[src/rtl/fetch_ctrl_pkg.sv]
// fetch_ctrl_pkg: fetch state encoding and pipeline constants shared by the fetch stage
package fetch_ctrl_pkg;
  typedef enum logic [1:0] {BOOT, RUN, HALT} state_t;
  localparam logic [31:0] NOP = 32'd0;
  localparam logic [31:0] WORD_BYTES = 32'd4;
endpackage

[src/rtl/fetch_ctrl_sat_counter.sv]
// sat_counter: W-bit up counter that sticks at all-ones
module sat_counter #(
  parameter int W = 16
) (
  input  logic         clk,
  input  logic         reset,
  input  logic         en,
  output logic [W-1:0] count
);
  always_ff @(posedge clk)
    count <= reset ? '0 : (en && !(&count)) ? count + 1'b1 : count;
endmodule

[src/rtl/fetch_ctrl.sv]
// fetch_ctrl: instruction fetch FSM driving pc and the IF/ID register
module fetch_ctrl
  import fetch_ctrl_pkg::*;
#(
  parameter logic [31:0] RESET_PC   = 32'd0,
  parameter logic [31:0] IMEM_BYTES = 32'd32
) (
  input  logic        clk,
  input  logic        reset,
  input  logic        stall,
  input  logic        redirect_valid,
  input  logic [31:0] redirect_pc,
  input  logic [31:0] instruction,
  output logic [31:0] pc,
  output logic [31:0] if_id_instr,
  output logic [31:0] if_id_pc4,
  output logic        if_id_valid,
  output logic        halted,
  output logic [15:0] fetch_count
);
  state_t state;
  logic redir, eop, load;
  // BOOT ignores redirects so it always lasts exactly one cycle
  always_comb begin
    redir = redirect_valid && state != BOOT;
    eop   = state == RUN && !redir && pc >= IMEM_BYTES;
    load  = state == RUN && !redir && !stall && pc < IMEM_BYTES;
  end
  always_ff @(posedge clk) begin
    if (reset) begin
      state       <= BOOT;
      pc          <= RESET_PC;
      if_id_instr <= NOP;
      if_id_pc4   <= '0;
      if_id_valid <= 1'b0;
      halted      <= 1'b0;
    end else if (redir) begin
      state       <= RUN;
      pc          <= redirect_pc & ~(WORD_BYTES - 32'd1);
      if_id_instr <= NOP;
      if_id_pc4   <= '0;
      if_id_valid <= 1'b0;
      halted      <= 1'b0;
    end else if (state == BOOT) begin
      state <= RUN;
    end else if (eop) begin
      state       <= HALT;
      if_id_instr <= NOP;
      if_id_pc4   <= '0;
      if_id_valid <= 1'b0;
      halted      <= 1'b1;
    end else if (load) begin
      pc          <= pc + WORD_BYTES;
      if_id_instr <= instruction;
      if_id_pc4   <= pc + WORD_BYTES;
      if_id_valid <= 1'b1;
    end
  end
  sat_counter #(.W(16)) u_cnt (
    .clk  (clk),
    .reset(reset),
    .en   (load),
    .count(fetch_count)
  );
endmodule

[config.mk]
export PLATFORM = asap7
export DESIGN_NAME = fetch_ctrl
export DESIGN_NICKNAME = d
export VERILOG_FILES = /design/src/rtl/fetch_ctrl_pkg.sv /design/src/rtl/fetch_ctrl_sat_counter.sv /design/src/rtl/fetch_ctrl.sv
export SDC_FILE = /design/constraint.sdc
export NUM_CORES = 1
export LEC_CHECK = 0
export ABC_AREA = 1
export BUFFER_PORTS_ARGS = -buffer_cell BUFx4_ASAP7_75t_R
export CAP_MARGIN = 10
export CORE_MARGIN = 1.2
export CORE_UTILIZATION = 34
export CORNER = BC
export CTS_CLUSTER_DIAMETER = 30
export CTS_CLUSTER_SIZE = 30
export DETAILED_ROUTE_END_ITERATION = 12
export PLACE_DENSITY = 0.64
export SYNTH_ARGS = -nofsm -noshare
export SYNTH_HDL_FRONTEND = slang
export SYNTH_SLANG_ARGS = --single-unit
[constraint.sdc]
# times in ps, capacitances in fF
create_clock -name clk -period 290 [get_ports clk]
set_input_delay 58 -clock clk [delete_from_list [all_inputs] [get_ports clk]]
set_output_delay 58 -clock clk [all_outputs]
set_load 2 [all_outputs]
==> impl_metrics.toml, run 1 <==
[detailed_routing]
drc = 0
first_pass_iters = 2
vias = 5358
wl_per_cell_um = 1.813
vias_per_cell = 5.940
m4_length_um = 140
drtAntennaViolNets = 0
wl_m2_um = 722
drt_iter0_drc = 63
drt-total-wl_mm = 1.635
wl_m3_um = 677

[sta]
holdWs_ps = 25.18
rsz0062_at_grt = "false"
period_share = 0.7811
final.setup_skew_ps = 4.385
hold_viol = 0
setup_violations = 0
worst_slack_ps = 63.49
worst_pin_slew_ps = 126.1
setup_tns_ps = 0
timing.fmax_mhz = 4415
relSlewSlack = 0.6058
slew_viol_final = 0
finalCriticalPeriod_ps = 226.5

[yosys]
yosys.area_share.simple = 0.2521
synthDistinctLibCells = 28
synthTopCellsByArea = "DFFHQNx1 41%, NAND2x1 14%, AOI21x1 8.9%, INVx1 6.4%, AOI211x1 5.7%"
synthAdderAreaFrac = 0
synth_cells = 623
syn-cell-area_um2 = 80.16
synth.avg_cell_area_um2 = 0.1287
ys_ff_latch = 112
synth_xor_area_frac = 0.03001
synth_comb_area_leader = "simple AND/OR/NAND/NOR gates"
synth-compound-area-share = 0.1984
synth_top_area_cell = "DFFHQNx1"
ys_seq_area_frac = 0.4074
yosysTopAreaCellShare = 0.4074
ys_warn_count = 1

[clock_tree]
root_buffer = "BUFx4"
ctsResizeCount = 0
post-cts-setup-buffers = 0
cts_buffers = 9
clock_sinks = 112
clock_latency_ps = 51
path_clk_slew_ps = 23
postCtsHoldBufs = 0
cts_tree = "built"
cts.path.max_buffers = 2
h-tree-depth = 3

[final_layout]
syn2layout_area_growth_pct = 26.39
fin_nets = 855
drive_above_1_share = 0.3051
diodes = 0

[floorplanning]
dieArea_um2 = 315.2
start_util = 0.3469
num_io_pins = 182
num_rows = 56
die_w_um = 17.75
core_um2 = 231.1
die_h_um = 17.75

[setup_path]
timing.rr.end = "if_id_instr[21]"
worst_r2r_path_depth = 8
critPathMaxFanout = 19
criticalPathCategory = "reg2reg"
r2r-start = "state[0]"
r2r_slack_ps = 63
worstPathArrival_ps = 266
crit_path_end_kind = "flip-flop"
cp-start-kind = "flip-flop"
critPathRequiredTime_ps = 329

[min_path]
hold_depth = 3
hold_end = "pc[2]"
hold_class = "in2reg"
min-delay-start = "redirect_pc[2]"

[global_routing]
grt_max_degree = 59
grt.overflow.total = 0
grt_first_pass_wirelength_mm = 2.586
grt_usage = 0.06340
grt_pass1_vias = 5166

[run]
maxCapViolCount = 0

[power]
peakVddDrop_mv = 2.861
power.density_nw_per_um2 = 12010
p_leak_nw = 62.22

[place]
dp_hpwl_mm = 1.242
port-buffer-count = 175
place_congestion = 0.5098
pre_cts_ws_ps = 39.97

[status]
outcome = "finished clean"
-- cells in the mapped netlist --
cell type,number
OR2x2,1
AO21x1,1
OR4x1,1
AOI211x1,26
NOR3x1,8
BUFx6f,12
BUFx3,2
OR3x1,1
NAND3x2,1
NAND2x2,3
OA211x2,1
XOR2x2,15
BUFx2,22
NOR2x2,6
NAND2x1,131
AOI21x1,61
INVx1,118
TIELOx1,1
AND2x2,4
INVx2,3
AND3x1,27
OAI21x1,32
DFFHQNx1,112
INVx3,1
NAND3x1,3
AND3x2,2
NOR2x1,25
OA21x2,3
-- critical path, cell delays in order, from the launching register on --
cell and delay, ps:
DFFHQNx1 46, INVx1 14, AND3x1 30, AND2x2 23, INVx1 18, AOI21x1 19
BUFx3 34, NAND2x1 12, AOI21x1 10
-- worst max path at each step --
stage	from	slack, ps	endpoint	cells after the start
after floorplan	redirect_valid	77	if_id_pc4[2]	9
after global placement	redirect_valid	41	if_id_instr[22]	9
after detailed placement	redirect_valid	40	if_id_instr[20]	9
after CTS	state[0]	66	if_id_instr[3]	8
after global routing	state[0]	54	if_id_instr[21]	8
final	state[0]	63	if_id_instr[21]	8
-- cell type report --
cell class | instances | area [µm²]
flip-flops and latches | 112 | 32.66
tie cells | 4 | 0.1750
inverters | 122 | 5.409
fillers | 1235 | 129.7
well taps | 112 | 3.266
clock buffers | 12 | 2.027
multi-input cells | 352 | 38.53
repair buffers | 186 | 19.06
clock inverters | 2 | 0.1895
-- per-stage QoR --
| stage | power (W) | util | std cells | cell area [µm²] |
|---|---|---|---|---|
| finish | 0.001217 | 0.4385 | 902 | 101.3 |
| detailed placement | 0.0008487 | 0.4289 | 888 | 99.10 |
| global placement | 0.0008485 | 0.4289 | 888 | 99.10 |
| CTS | 0.001229 | 0.4385 | 902 | 101.3 |
| global route | 0.001253 | 0.4385 | 902 | 101.3 |
| floorplan | 0.0007793 | - | 626 | 80.29 |
-- sequential cells by signal, indices dropped and copies added (netlist names) --
signal       count
halted           1
if_id_instr     32
if_id_pc4       30
if_id_valid      1
pc              30
state            2
u_cnt.count     16
-- cell usage in the layout, fill, tap and decap left out, types with 2 or more instances in the layout --
master,netlist,routed
INVx3,1,2
AND3x1,27,27
OA21x2,3,3
OAI21x1,32,32
BUFx24,0,2
AND2x2,4,4
INVx1,118,118
NOR2x1,25,25
NOR2x2,6,6
AND3x2,2,2
NAND2x2,3,3
BUFx6f,12,4
NAND2x1,131,131
AOI21x1,61,61
XOR2x2,15,15
NAND3x1,3,3
BUFx3,2,7
AOI211x1,26,26
NOR3x1,8,8
DFFHQNx1,112,112
BUFx4,0,184
INVx2,3,3
TIELOx1,1,4
-- metal layers --
metal / part of all wire / global-route usage / up-vias
M7: 0 / 0 / -
M1: - / - / 2229
M5: 0.058 / 0.02885 / 2
M6: 0 / 0 / 0
M3: 0.41 / 0.1088 / 238
M2: 0.44 / 0.1486 / 2798
M4: 0.086 / 0.02750 / 91
-- logic make-up (layout without fill, tap and decap cells) --
family | count (synthesis) | count (layout)
other | 1 | 4
buffers and inverters | 158 | 322
xor gates and xnor gates | 15 | 15
DFF | 112 | 112
and+or+nand+nor | 213 | 213
AOI/OAI and AO/OA | 124 | 124
-- power breakdown --
group          switching, W  internal, W  total (W)
clock              0.000199     0.000195   0.000394
sequential        0.0000151     0.000600   0.000615
combinational      0.000113    0.0000940   0.000207
total              0.000327     0.000889    0.00122
(Power assumes the default switching activity.)
==> run 2: changes to the inputs <==
--- a/config.mk
+++ b/config.mk
@@ -14,7 +14,7 @@
 export CTS_CLUSTER_DIAMETER = 30
 export CTS_CLUSTER_SIZE = 30
 export DETAILED_ROUTE_END_ITERATION = 12
-export PLACE_DENSITY = 0.64
+export PLACE_DENSITY = 0.66
 export SYNTH_ARGS = -nofsm -noshare
 export SYNTH_HDL_FRONTEND = slang
 export SYNTH_SLANG_ARGS = --single-unit
==> constraint.sdc (replaced) <==
# times in ps, capacitances in fF
create_clock -name clk -period 195 [get_ports clk]
set_input_delay 39 -clock clk [delete_from_list [all_inputs] [get_ports clk]]
set_output_delay 39 -clock clk [all_outputs]
set_load 2 [all_outputs]
==> run 2 against run 1 <==
- sequential share of layout area fell by 2.6 points
- sequential cell count unchanged
- the run now ends with negative setup slack unresolved
- clock skew is 1.5 ps higher
- global-route usage up 0.18 points
==> impl_metrics.toml, run 2 (synthesis results as in run 1) <==
[global_routing]
grt_max_degree = 27
grt_usage = 0.06519
grt_first_pass_wirelength_mm = 2.691
grt.overflow.total = 0
grt_pass1_vias = 5420

[setup_path]
critPathMaxFanout = 4
cp_slowest_stage_delay_ps = 44
cp_common_cell = "NAND2x1"
worstPathArrival_ps = 239
crit_chain = "NAND2x1, NOR2x1, NAND2x1, NOR2x1, NAND2x2, AOI21x1, BUFx3, BUFx3, NAND2x1, AOI21x1"
criticalPathCategory = "reg2reg"
cp-start-kind = "flip-flop"
crit_slowest_cell = "DFFHQNx1"
critPathRequiredTime_ps = 237
crit_path_end_kind = "flip-flop"

[final_layout]
final_common_cell = "BUFx4"
num-fill-cells = 1189
final_core_util = 0.4779
layout_common_cells = "184 x BUFx4, 113 x INVx1, 111 x DFFHQNx1"
fin_nets = 928
diodes = 0
regMostFlops = "if_id_instr"
largestRegisters = "if_id_instr x32, if_id_pc4 x30, pc x30"
drive_above_1_share = 0.4035
syn2layout_area_growth_pct = 37.76
largest_reg_flops = 32

[detailed_routing]
vias = 5612
first_pass_iters = 4
wl_per_cell_um = 1.715
drc = 0
vias_per_cell = 5.744
drtAntennaViolNets = 0
drt-total-wl_mm = 1.676
drt_iter0_drc = 55

[clock_tree]
clock_sinks = 112
root_buffer = "BUFx4"
cts.path.max_buffers = 2
h-tree-depth = 3
path_clk_slew_ps = 29
cts_buffers = 9
cts_tree = "built"
postCtsHoldBufs = 0
clock_latency_ps = 54

[floorplanning]
die_h_um = 17.75
dieArea_um2 = 315.2
die_w_um = 17.75
num_rows = 56
core_um2 = 231.1
num_io_pins = 182
start_util = 0.3469

[sta]
rsz0062_at_grt = "true"
worst_slack_ps = -2.107
hold_viol = 0
final.setup_skew_ps = 5.836
setup_violations = 14
timing.fmax_mhz = 5073
period_share = 1.011
relSlewSlack = 0.8205
slew_viol_final = 0
finalCriticalPeriod_ps = 197.1
setup_tns_ps = -12.30
worst_pin_slew_ps = 57.45

[status]
violations = "negative setup slack"
outcome = "finished, violations left"

[place]
dp_hpwl_mm = 1.316
port-buffer-count = 175
place_congestion = 0.5254

[power]
power.density_nw_per_um2 = 16190
peakVddDrop_mv = 4.720
total_power_w = 0.001788
p_leak_nw = 73.61

[run]
maxCapViolCount = 0

[min_path]
hold_class = "in2reg"
[run 2: changes by cell type in the layout (fill, tap and decap cells not counted), moves of 5 or more]
cell     delta
BUFx3      +59
BUFx6f      +9
INVx1       -5
INVx2       +5
NAND2x1    -25
NAND2x2    +25
[run 2: worst paths after layout]
path              cells past startpoint  slack [ps]              end       startpoint
hold reg to reg                       1          37  u_cnt.count[15]  u_cnt.count[15]
hold / removal                        3           3           pc[19]  redirect_pc[19]
setup reg to reg                     10          -2   if_id_instr[3]           pc[19]
setup / recovery                     10          -2   if_id_instr[3]           pc[19]
[run 2: area by class of cell]
| class | instances | area, µm² | area share |
|---|---|---|---|
| repair buffers | 259 | 26.35 | 0.2386 |
| clock inverters | 7 | 1.429 | 0.01294 |
| clock buffers | 9 | 0.9185 | 0.008318 |
| tie cells | 4 | 0.1750 | 0.001584 |
| multi-input cells | 352 | 40.14 | 0.3635 |
| well taps | 112 | 3.266 | 0.02957 |
| flip-flops and latches | 112 | 32.67 | 0.2959 |
| inverters | 122 | 5.482 | 0.04964 |
[run 2: metal layers]
| layer | track usage | vias to the layer above | wire, µm |
|---|---|---|---|
| M7 | 0 | - | 0 |
| M6 | 0 | 0 | 0 |
| M5 | 0.02620 | 0 | 91 |
| M4 | 0.02628 | 103 | 135 |
| M3 | 0.1152 | 264 | 719 |
| M2 | 0.1538 | 2869 | 729 |
| M1 | - | 2376 | - |
[run 2: through the flow]
step                hold slack (ps)  worst slack [ps]  area, µm²  instances
CTS                           1.999           0.09742      108.8        971
floorplan                     35.36            -7.237      81.30        626
detailed placement            36.51            -6.536      106.3        954
global placement              36.33            -5.555      106.3        954
global route                 0.1463            -10.28      110.4        977
finish                        3.383            -2.107      110.4        977
[run 2: report_power, final]
part           leakage [nW]  total (W)  internal, W  switching, W
clock                  1.40   0.000503     0.000151      0.000351
combinational          53.8   0.000376     0.000180      0.000197
sequential             18.4   0.000909     0.000893     0.0000157
total                  73.6    0.00179      0.00122      0.000564
[run 2: timing repair]
item | CTS | global route
setup buffers | 1 | 4
gates cloned | 0 | 2
pin swaps | 0 | 5
gates resized for setup | 2 | 23
setup endpoints to repair | 9 | 92
hold endpoints to repair | 0 | 0
[run 2: worst max-delay path, delay by kind of cell, from the launching register on]
| family | cells | cell delay (ps) |
|---|---|---|
| simple gates | 6 | 68 |
| flops | 1 | 44 |
| compound gates | 2 | 29 |
| buf+inv | 2 | 40 |
==> run 3: changes to the inputs <==
--- a/config.mk
+++ b/config.mk
@@ -15,6 +15,7 @@
 export CTS_CLUSTER_SIZE = 30
 export DETAILED_ROUTE_END_ITERATION = 12
 export PLACE_DENSITY = 0.66
+export SKIP_CTS_REPAIR_TIMING = 1
 export SYNTH_ARGS = -nofsm -noshare
 export SYNTH_HDL_FRONTEND = slang
 export SYNTH_SLANG_ARGS = --single-unit
==> run 3 against run 2 <==
- the flow now finishes without violations
- highest routed layer unchanged
- cell count is 0.10% lower
- largest cell class unchanged
- maximum frequency is 1.6% higher
- register-to-register slack better by 3 ps
==> impl_metrics.toml, run 3 (synthesis results as in run 1) <==
[power]
total_power_w = 0.001788
power.density_nw_per_um2 = 16210
p_leak_nw = 73.49
peakVddDrop_mv = 4.719

[floorplanning]
die_w_um = 17.75
start_util = 0.3469
dieArea_um2 = 315.2
num_io_pins = 182
die_h_um = 17.75
core_um2 = 231.1
num_rows = 56

[run]
maxCapViolCount = 0

[sta]
final.setup_skew_ps = 5.777
hold_viol = 0
worst_pin_slew_ps = 57.20
finalCriticalPeriod_ps = 194.1
worst_slack_ps = 0.9440
relSlewSlack = 0.8212
holdWs_ps = 3.425
rsz0062_at_grt = "true"
setup_violations = 0
setup_tns_ps = 0
period_share = 0.9952
timing.fmax_mhz = 5153
slew_viol_final = 0

[final_layout]
largestRegisters = "if_id_instr x32, if_id_pc4 x30, pc x30"
seq_area_um2 = 32.67
syn2layout_area_growth_pct = 37.56
final_common_cell = "BUFx4"
fin_nets = 927
diodes = 0
drive_above_1_share = 0.4016
regMostFlops = "if_id_instr"
layout_common_cells = "184 x BUFx4, 113 x INVx1, 111 x DFFHQNx1"
multiInputGateArea_um2 = 40.01
num-fill-cells = 1193
largest_reg_flops = 32
fin_area_um2 = 110.3

[detailed_routing]
first_pass_iters = 4
wl_m3_um = 710
drt_iter0_drc = 43
wl_per_cell_um = 1.706
vias_per_cell = 5.750
drt-total-wl_mm = 1.665
m4_length_um = 138
wl_m2_um = 724
drtAntennaViolNets = 0
vias = 5612
highest_layer = "M5"
drc = 0

[clock_tree]
clock_latency_ps = 53
cts.path.max_buffers = 2
h-tree-depth = 3
path_clk_slew_ps = 30
clock_sinks = 112
root_buffer = "BUFx4"
cts_tree = "built"
cts_buffers = 9

[setup_path]
crit_slowest_cell = "DFFHQNx1"
cp-start-kind = "flip-flop"
crit_path_end_kind = "flip-flop"
crit_chain = "NAND2x1, NOR2x1, NAND2x1, NOR2x1, NAND2x2, AOI21x1, BUFx3, BUFx6f, NAND2x1, AOI21x1"
critPathRequiredTime_ps = 235
critPathMaxFanout = 6
cp_slowest_stage_delay_ps = 44
criticalPathCategory = "reg2reg"
cp_common_cell = "NAND2x1"
worstPathArrival_ps = 234

[place]
placed_cell_area_um2 = 106.3
dp_hpwl_mm = 1.316
port-buffer-count = 175
pre_cts_ws_ps = -6.536
place_congestion = 0.5254

[global_routing]
grt_pass1_vias = 5410
grt_first_pass_wirelength_mm = 2.689
grt.overflow.total = 0
grt_max_degree = 27
grt_usage = 0.06515

[min_path]
hold_class = "in2reg"

[status]
outcome = "finished clean"
==> run 3: cell count changes in the layout (fill, tap and decap cells not counted), sizes merged <==
cell | before | now
BUF | 268 | 267
==> run 3: layer usage <==
| metal | vias up | GRT usage |
|---|---|---|
| M7 | - | 0 |
| M6 | 0 | 0 |
| M5 | 0 | 0.02620 |
| M4 | 103 | 0.02628 |
| M3 | 270 | 0.1150 |
| M2 | 2864 | 0.1538 |
| M1 | 2375 | - |
==> run 3: area by class of cell <==
cell class	instances	share of cell area
repair buffers	258	0.2387
multi-input cells	352	0.3628
well taps	112	0.02962
inverters	122	0.04972
flip-flops and latches	112	0.2963
clock inverters	7	0.01296
clock buffers	9	0.008330
tie cells	4	0.001587
==> run 3: critical path, delay by kind of cell (launching register included) <==
kind	cells	cell delay, ps
AOI/OAI and AO/OA	2	27
and+or+nand+nor	6	68
DFF	1	44
buffers and inverters	2	38
==> run 3: final timing paths <==
| path | from | to | slack [ps] | depth (start not counted) |
|---|---|---|---|---|
| min | instruction[28] | if_id_instr[28] | 3 | 3 |
| max | pc[19] | if_id_pc4[3] | 0.9 | 10 |
| min reg2reg | u_cnt.count[15] | u_cnt.count[15] | 37 | 1 |
| max reg2reg | pc[19] | if_id_pc4[3] | 0.9 | 10 |
==> run 3: per-stage QoR <==
stage / util / instances
after floorplan: - / 626
after global placement: 0.4602 / 954
after detailed placement: 0.4602 / 954
after CTS: 0.4704 / 970
after global routing: 0.4772 / 976
final: 0.4772 / 976
==> run 3: power breakdown <==
| group | internal [W] | switching, W |
|---|---|---|
| Combinational | 0.000181 | 0.000196 |
| Sequential | 0.000893 | 0.0000157 |
| Clock | 0.000151 | 0.000350 |
